$ cat config.mk
export PLATFORM = asap7
export DESIGN_NAME = eccop_amm_wbuf
export DESIGN_NICKNAME = d
export VERILOG_FILES = /design/src/rtl/eccop_amm_wbuf.sv
export SDC_FILE = /design/constraint.sdc
export NUM_CORES = 1
export LEC_CHECK = 0
export ABC_AREA = 1
export BUFFER_PORTS_ARGS = -buffer_cell BUFx2_ASAP7_75t_R
export CAP_MARGIN = 10
export CORE_MARGIN = 2
export CORE_UTILIZATION = 55
export CORNER = BC
export CTS_BUF_LIST = BUFx4_ASAP7_75t_R BUFx8_ASAP7_75t_R BUFx16f_ASAP7_75t_R
export CTS_CLUSTER_DIAMETER = 15
export CTS_CLUSTER_SIZE = 16
export DETAILED_ROUTE_END_ITERATION = 10
export HOLD_SLACK_MARGIN = 8.0
export MAX_ROUTING_LAYER = M5
export PLACE_DENSITY = 0.77
export SLEW_MARGIN = 20
export SYNTH_ARGS = -nofsm -noshare
export SYNTH_HDL_FRONTEND = slang
export SYNTH_SLANG_ARGS = --single-unit
$ cat constraint.sdc
# times in ps, capacitances in fF
create_clock -name hclk -period 330 [get_ports hclk]
set_clock_uncertainty 15 [all_clocks]
set_input_delay 33 -clock hclk [delete_from_list [all_inputs] [get_ports hclk]]
set_output_delay 33 -clock hclk [all_outputs]
set_load 1 [all_outputs]
$ cat src/rtl/eccop_amm_wbuf.sv
// Posted-write buffer between the AHB-to-AMM bridge and the ECC engine: writes retire at zero waits,
// reads wait for the buffer to drain. Optional occupancy statistics under `ECCOP_WBUF_STATS_EN.
module eccop_amm_wbuf #(
  parameter int P_DEPTH = 4,
  parameter int P_AW    = 32
) (
  input  logic                  hclk,
  input  logic                  hresetn,
  input  logic [P_AW-1:0]       s_address,
  input  logic [31:0]           s_writedata,
  input  logic [3:0]            s_byteenable,
  input  logic                  s_write,
  input  logic                  s_read,
  output logic [31:0]           s_readdata,
  output logic                  s_waitrequest,
  output logic [P_AW-1:0]       m_address,
  output logic [31:0]           m_writedata,
  output logic [3:0]            m_byteenable,
  output logic                  m_write,
  output logic                  m_read,
  input  logic [31:0]           m_readdata,
  input  logic                  m_waitrequest
`ifdef ECCOP_WBUF_STATS_EN
  ,
  output logic [$clog2(P_DEPTH):0] wbuf_level,
  output logic [$clog2(P_DEPTH):0] wbuf_hiwater
`endif
);

  localparam int LP_PW = $clog2(P_DEPTH) + 1;

  typedef enum logic [1:0] {
    ST_IDLE,
    ST_RD_ISSUE,
    ST_RD_DONE
  } state_t;

  state_t            r_state;
  state_t            w_state_nxt;

  logic [P_AW-1:0]   r_fifo_addr [P_DEPTH];
  logic [31:0]       r_fifo_data [P_DEPTH];
  logic [3:0]        r_fifo_be   [P_DEPTH];

  logic [LP_PW-1:0]  r_wptr;
  logic [LP_PW-1:0]  r_rptr;
  logic [LP_PW-1:0]  w_wptr_nxt;
  logic [LP_PW-1:0]  w_rptr_nxt;
  logic [LP_PW-2:0]  w_widx;
  logic [LP_PW-2:0]  w_ridx;
  logic [P_AW-1:0]   r_rd_addr;
  logic [31:0]       r_rdata;

  logic              w_empty;
  logic              w_full;
  logic              w_push;
  logic              w_pop;
  logic              w_rd_start;
  logic              w_rd_capture;

  assign w_widx  = r_wptr[LP_PW-2:0];
  assign w_ridx  = r_rptr[LP_PW-2:0];
  assign w_empty = (r_wptr == r_rptr);
  assign w_full  = (r_wptr[LP_PW-1] != r_rptr[LP_PW-1]) &&
                   (r_wptr[LP_PW-2:0] == r_rptr[LP_PW-2:0]);

  // Full comes from registered pointers only, so a same-cycle pop never releases a stalled write.
  assign w_push     = s_write && !w_full;
  assign m_write    = !w_empty && (r_state != ST_RD_ISSUE);
  assign w_pop      = m_write && !m_waitrequest;
  assign w_wptr_nxt = r_wptr + {{(LP_PW-1){1'b0}}, w_push};
  assign w_rptr_nxt = r_rptr + {{(LP_PW-1){1'b0}}, w_pop};

  assign m_read        = (r_state == ST_RD_ISSUE);
  assign m_address     = m_read ? r_rd_addr : r_fifo_addr[w_ridx];
  assign m_writedata   = r_fifo_data[w_ridx];
  assign m_byteenable  = m_read ? 4'hF : r_fifo_be[w_ridx];
  assign s_readdata    = r_rdata;
  assign s_waitrequest = s_read ? (r_state != ST_RD_DONE) : w_full;

  always_ff @(posedge hclk) begin
    if (w_push) begin
      r_fifo_addr[w_widx] <= s_address;
      r_fifo_data[w_widx] <= s_writedata;
      r_fifo_be[w_widx]   <= s_byteenable;
    end
  end

  always_ff @(posedge hclk or negedge hresetn) begin
    if (!hresetn) begin
      r_wptr    <= '0;
      r_rptr    <= '0;
      r_state   <= ST_IDLE;
      r_rd_addr <= '0;
      r_rdata   <= '0;
    end else begin
      r_wptr  <= w_wptr_nxt;
      r_rptr  <= w_rptr_nxt;
      r_state <= w_state_nxt;
      if (w_rd_start) begin
        r_rd_addr <= s_address;
      end
      if (w_rd_capture) begin
        r_rdata <= m_readdata;
      end
    end
  end

  // A read only starts once every earlier write has left for the engine.
  always_comb begin
    w_state_nxt  = r_state;
    w_rd_start   = 1'b0;
    w_rd_capture = 1'b0;
    unique case (r_state)
      ST_IDLE: begin
        if (s_read && w_empty && !s_write) begin
          w_rd_start  = 1'b1;
          w_state_nxt = ST_RD_ISSUE;
        end
      end
      ST_RD_ISSUE: begin
        if (!m_waitrequest) begin
          w_rd_capture = 1'b1;
          w_state_nxt  = ST_RD_DONE;
        end
      end
      ST_RD_DONE: begin
        w_state_nxt = ST_IDLE;
      end
      default: begin
        w_state_nxt = ST_IDLE;
      end
    endcase
  end

`ifdef ECCOP_WBUF_STATS_EN
  logic [LP_PW-1:0] r_level;
  logic [LP_PW-1:0] r_hiwater;
  logic [LP_PW-1:0] w_level_nxt;

  // Pointer difference modulo 2*P_DEPTH is the occupancy after this edge.
  assign w_level_nxt  = w_wptr_nxt - w_rptr_nxt;
  assign wbuf_level   = r_level;
  assign wbuf_hiwater = r_hiwater;

  always_ff @(posedge hclk or negedge hresetn) begin
    if (!hresetn) begin
      r_level   <= '0;
      r_hiwater <= '0;
    end else begin
      r_level <= w_level_nxt;
      if (w_level_nxt > r_hiwater) begin
        r_hiwater <= w_level_nxt;
      end
    end
  end
`endif

endmodule

; ---- After elaboration in Yosys (flattened, before gate mapping)
; Memories as Yosys holds them, arrays and structs flattened.
; Cells that the tools add are included.
[totals]
register_bits = 72
rom_bits = 0
latch_bits = 0
ram_bits = 272
wordCells = 42
in_bits = 105
output_inout_bits = 103
memories = 3
[memory_table]
columns = memory, depth, width, rd, rd_ports_with_merged_regs, write_ports, line_no
row1 = r_fifo_addr, 4, 32, 1, 0, 1, 41  ; logic [P_AW-1:0] r_fifo_addr [P_DEPTH];
row2 = r_fifo_data, 4, 32, 1, 0, 1, 42  ; logic [31:0] r_fifo_data [P_DEPTH];
row3 = r_fifo_be, 4, 4, 1, 0, 1, 43  ; logic [3:0] r_fifo_be [P_DEPTH];
[classes]
shifts = 0
n_mul = 0
eq_ne = 8
bitwise = 0
order_cmp = 0
reduce_logical = 12
div = 0
n_mux = 12
addsub = 2
[ops]
columns = op, n
row1 = 32-bit two-way mux, 1
row2 = 1-bit two-way mux, 7
row3 = 3-bit by 1-bit adder with 3-bit output, 2
row4 = 1-bit logical AND, 6
row5 = 2-bit != test (second input constant), 3
row6 = 1-bit logical NOT, 4
row7 = 2-bit two-way mux, 2
row8 = 4-bit two-way mux, 1
row9 = 2-bit one-hot mux with 2 select lines, 1
row10 = 3-bit equality test, 1
row11 = 2-bit by 1-bit equality test with 1-bit output (second input constant), 1
row12 = 2-bit equality test, 1
row13 = 2-bit logical NOT, 1
row14 = 2-bit by 1-bit != test with 1-bit output (second input constant), 1
row15 = 2-bit AND reduction, 1
row16 = 1-bit != test, 1

; ---- Longest topological paths before layout
[depth]
depth_word = 6
ltp_mapped = 10
depth_no_buf = 7

; ---- Least setup slack after synthesis
; Ideal clock, no wire load.
[synth_path]
path_kind = flip-flop to flip-flop
start = register r_rptr[0]
end = memory r_fifo_addr[3][10]
required_time_ps = 300.5
arrival_ps = 203.6
path_slack_ps = 96.9
path_buffers = 3
setup_time_ps = 14.5
path_stages_with_launch = 10
synth_period_minus_slack_ps = 233.1
cell_sequence = DFFASRHQNx1 > BUFx3 > XOR2x1 > NOR2x2 > AOI21x1 > NAND2x2 > NOR2x1 > BUFx3 > BUFx4f > OAI21x1
[synth_via]
elab_chain_cells = 6
[synth_lines]
columns = element, line_no
row1 = start: declaration, 46  ; logic [LP_PW-1:0] r_rptr;
row2 = start signal: assignment, 98  ; r_rptr <= w_rptr_nxt;
row3 = 2-bit equality test, 65  ; (r_wptr[LP_PW-2:0] == r_rptr[LP_PW-2:0]);
row4 = 1-bit logical AND, 64  ; assign w_full = (r_wptr[LP_PW-1] != r_rptr[LP_PW-1]) &&
row5 = 1-bit logical NOT, 68  ; assign w_push = s_write && !w_full;
row6 = 1-bit logical AND, 68
row7 = 1-bit two-way mux, 82  ; if (w_push) begin
row8 = 1-bit two-way mux (implied by the code), 83  ; r_fifo_addr[w_widx] <= s_address;
row9 = end: declaration, 41
; Every way passes these cells.

; ---- Final worst setup path
[layout_path]
start = register r_rptr[0]
end = output m_address[28]
[layout_via]
elab_chain_cells = 2
[layout_lines]
columns = element, line_no
row1 = memory 4 x 32 bit, n/a
row2 = 32-bit two-way mux, 75  ; assign m_address = m_read ? r_rd_addr : r_fifo_addr[w_ridx];
row3 = end: declaration, 16  ; output logic [P_AW-1:0] m_address,
; Every way passes these cells.

==> flow_summary_export.csv <==
group,metric,value,unit
final_layout,final_nets,2551,
setup_path,crit_fanout,64,
pwr,p_per_area,32800,nW/um2
routing,drc,0,
grt,grt_max_degree,71,
synth,netlist_area,225,um2
final_layout,layout.cells.most_common_list,"BUFx2 (797), NAND2x1 (336), DFFHQNx1 (272)",
setup_path,cp-end-kind,"primary output",
cts,cts.clk_slew.worst_paths,18,ps
final_layout,antenna_cells,0,
timing,max_freq,2840,MHz
placed_design,place_worst_setup_slack,41.5,ps
die,rows,74,
die,start_util,0.560,
final_layout,area_delta_synth_final,30.0,%
routing,wl_m3,2860,um
routing,wl_m2,1940,um
hold_path,min_path_type,"input pin to register",
routing,dr_wl_m4,550,um
cts,clkLatencyLatePin,78,ps
grt,grt_use_total,0.134,
status,status,"finished, violations left",
synth,ys_seq_elements,344,
cts,clockBufferDepth,3,
die,dieArea,587,um2
synth,syn_inst,1625,
placed_design,gp_congestion,0.582,
timing,finalSetupViolations,25,
setup_path,worst_r2r_path_depth,12,
routing,first_iter_violations,254,
setup_path,crit_type,"register to primary output",
timing,finalCritPeriodShare,1.07,
die,core-area,402,um2
timing,whs,10.3,ps
synth,synth_cell_types,23,
setup_path,critPathRequiredTime,282,ps
cts,htreeDepth,1,
status,failed_checks,"negative setup slack",
pwr,peakVddDrop,0.00995,V
timing,worst_slew_pin_slew,179,ps
synth,ys_seq_area_frac,0.473,
timing,setup_slack,-22.6,ps
placed_design,place_hpwl,3140,um
routing,vias_per_cell,6.83,
pwr,p_leak,0.165,uW
final_layout,final_common_cell,"BUFx2",
routing,num_vias,17800,
cts,clockRootBuffer,"BUFx4",
die,die_x,24.2,um
routing,wire_per_inst,2.16,um
cts,cts_buffers,25,
routing,antenna_left,0,
die,io_pins,208,
synth,syn_area_per_cell,0.139,um2
setup_path,cp.arrival,305,ps
die,dieHeight,24.2,um
cts,cts_tree,"built",
final_layout,layout-drive-gt1-share,0.457,
timing,max-slew-margin-rel,0.440,
final_layout,post-route-util,0.728,
synth,synth_top_area_frac,0.352,
routing,drt-total-wl,5620,um
grt,gr-total-overflow,0,
timing,hold_viol,0,
synth,yosys-top-cells-area,"DFFHQNx1 (35%), NAND2x1 (13%), DFFASRHQNx1 (12%)",
final_layout,num-fill-cells,1820,
synth,synth_area_leader_cell,"DFFHQNx1",
timing,slew_viol_final,0,
hold_path,worst_hold_path.num_cells,7,
placed_design,port_buffers,207,
timing,rsz0062_at_grt,"true",
synth,yosys_warnings,1,
setup_path,worstSetupStartpointType,"register",
grt,grt_pass1_wl,8130,um
cts,clock_sinks,344,
routing,drtPass1Iterations,4,
timing,layout_min_cycle_time,353,ps
grt,grt_pass1_vias,16000,
flow_run,drv_cap,0,
[flip-flops by register name, indices dropped and copies added, names as in the netlist]
name         cells
r_fifo_addr    128
r_fifo_be       16
r_fifo_data    128
r_rd_addr       32
r_rptr           3
r_state          2
r_wptr           3
s_readdata      32
[cell usage after synthesis]
master and instances:
AND2x2 3, AND4x1 1, AO21x1 260, AOI21x1 66, BUFx2 89, BUFx3 19, BUFx4f 7, BUFx6f 9
DFFASRHQNx1 72, DFFHQNx1 272, INVx1 76, NAND2x1 337, NAND2x2 3, NAND3x1 3, NOR2x1 37, NOR2x2 2
NOR3x1 1, OA21x2 215, OAI21x1 143, TIEHIx1 1, XNOR2x2 3, XOR2x1 2, XOR2x2 4
[report_power, final]
part	switching (uW)	internal (uW)	leakage, uW
clock	505	426	0.00474
combinational	2350	2710	0.112
sequential	623	2980	0.0491
[layer usage]
layer,part of all wire,up-vias,track usage
M1,-,6940,-
M2,0.35,9610,0.230
M3,0.51,1064,0.220
M4,0.098,199,0.0262
M5,0.047,0,0.0227
M6,0,0,-
M7,0,-,-
[timing repair]
action	4_1_cts	5_1_grt
endpoints found under the hold margin	415	168
pin swaps	0	7
cloned	0	2
resized for setup	9	13
hold buffers	403	187
setup buffers	2	4
setup endpoints to repair	64	69
[cell families (layout without fill, tap and decap cells)]
group | count (synthesis) | after routing | share of synthesized area
DFF | 344 | 344 | 0.473
AOI/OAI and AO/OA | 684 | 684 | 0.307
buffers and inverters | 200 | 963 | 0.0604
other | 1 | 72 | 0.000194
and+or+nand+nor | 387 | 387 | 0.153
xor gates and xnor gates | 9 | 9 | 0.00654
[worst max-delay path, cell delays in order, from the launching register on]
cell         delay [ps]
DFFASRHQNx1          51
BUFx10               27
AO21x1               41
AOI21x1              10
OA21x2               18
AO21x1               11
BUFx2                14
[stage by stage]
stage / instances / power (uW) / setup TNS [ps] / instance area, um2
after floorplan: 1696 / 7250 / 0 / 228
after global placement: 1969 / 8090 / 0 / 242
after detailed placement: 1969 / 8140 / 0 / 242
after CTS: 2414 / 9390 / -2.10 / 278
after global routing: 2607 / 9910 / -267 / 293
final: 2607 / 9590 / -287 / 293
[area by class of cell]
type | count | area [um2] | area share
clock inverters | 1 | 0.321 | 0.00110
repair inverters | 1 | 0.0583 | 0.000199
repair buffers | 846 | 64.1 | 0.219
inverters | 76 | 3.40 | 0.0116
clock buffers | 39 | 5.58 | 0.0191
tie cells | 72 | 3.15 | 0.0108
well taps | 148 | 4.32 | 0.0147
flip-flops and latches | 344 | 107 | 0.364
multi-input cells | 1080 | 105 | 0.360
[worst paths after layout]
kind | startpoint | end | slack [ps]
worst max-delay path | r_rptr[0] | m_address[28] | -23
worst min register to register | r_fifo_addr[3][12] | r_fifo_addr[3][12] | 19
max in group asynchronous | hresetn | r_wptr[1] | 203
worst max register to register | r_rptr[0] | r_fifo_data[1][16] | -4
worst min-delay path | s_byteenable[3] | r_fifo_be[1][3] | 10
min in group asynchronous | hresetn | r_rd_addr[23] | 19
(Power assumes the default switching activity.)
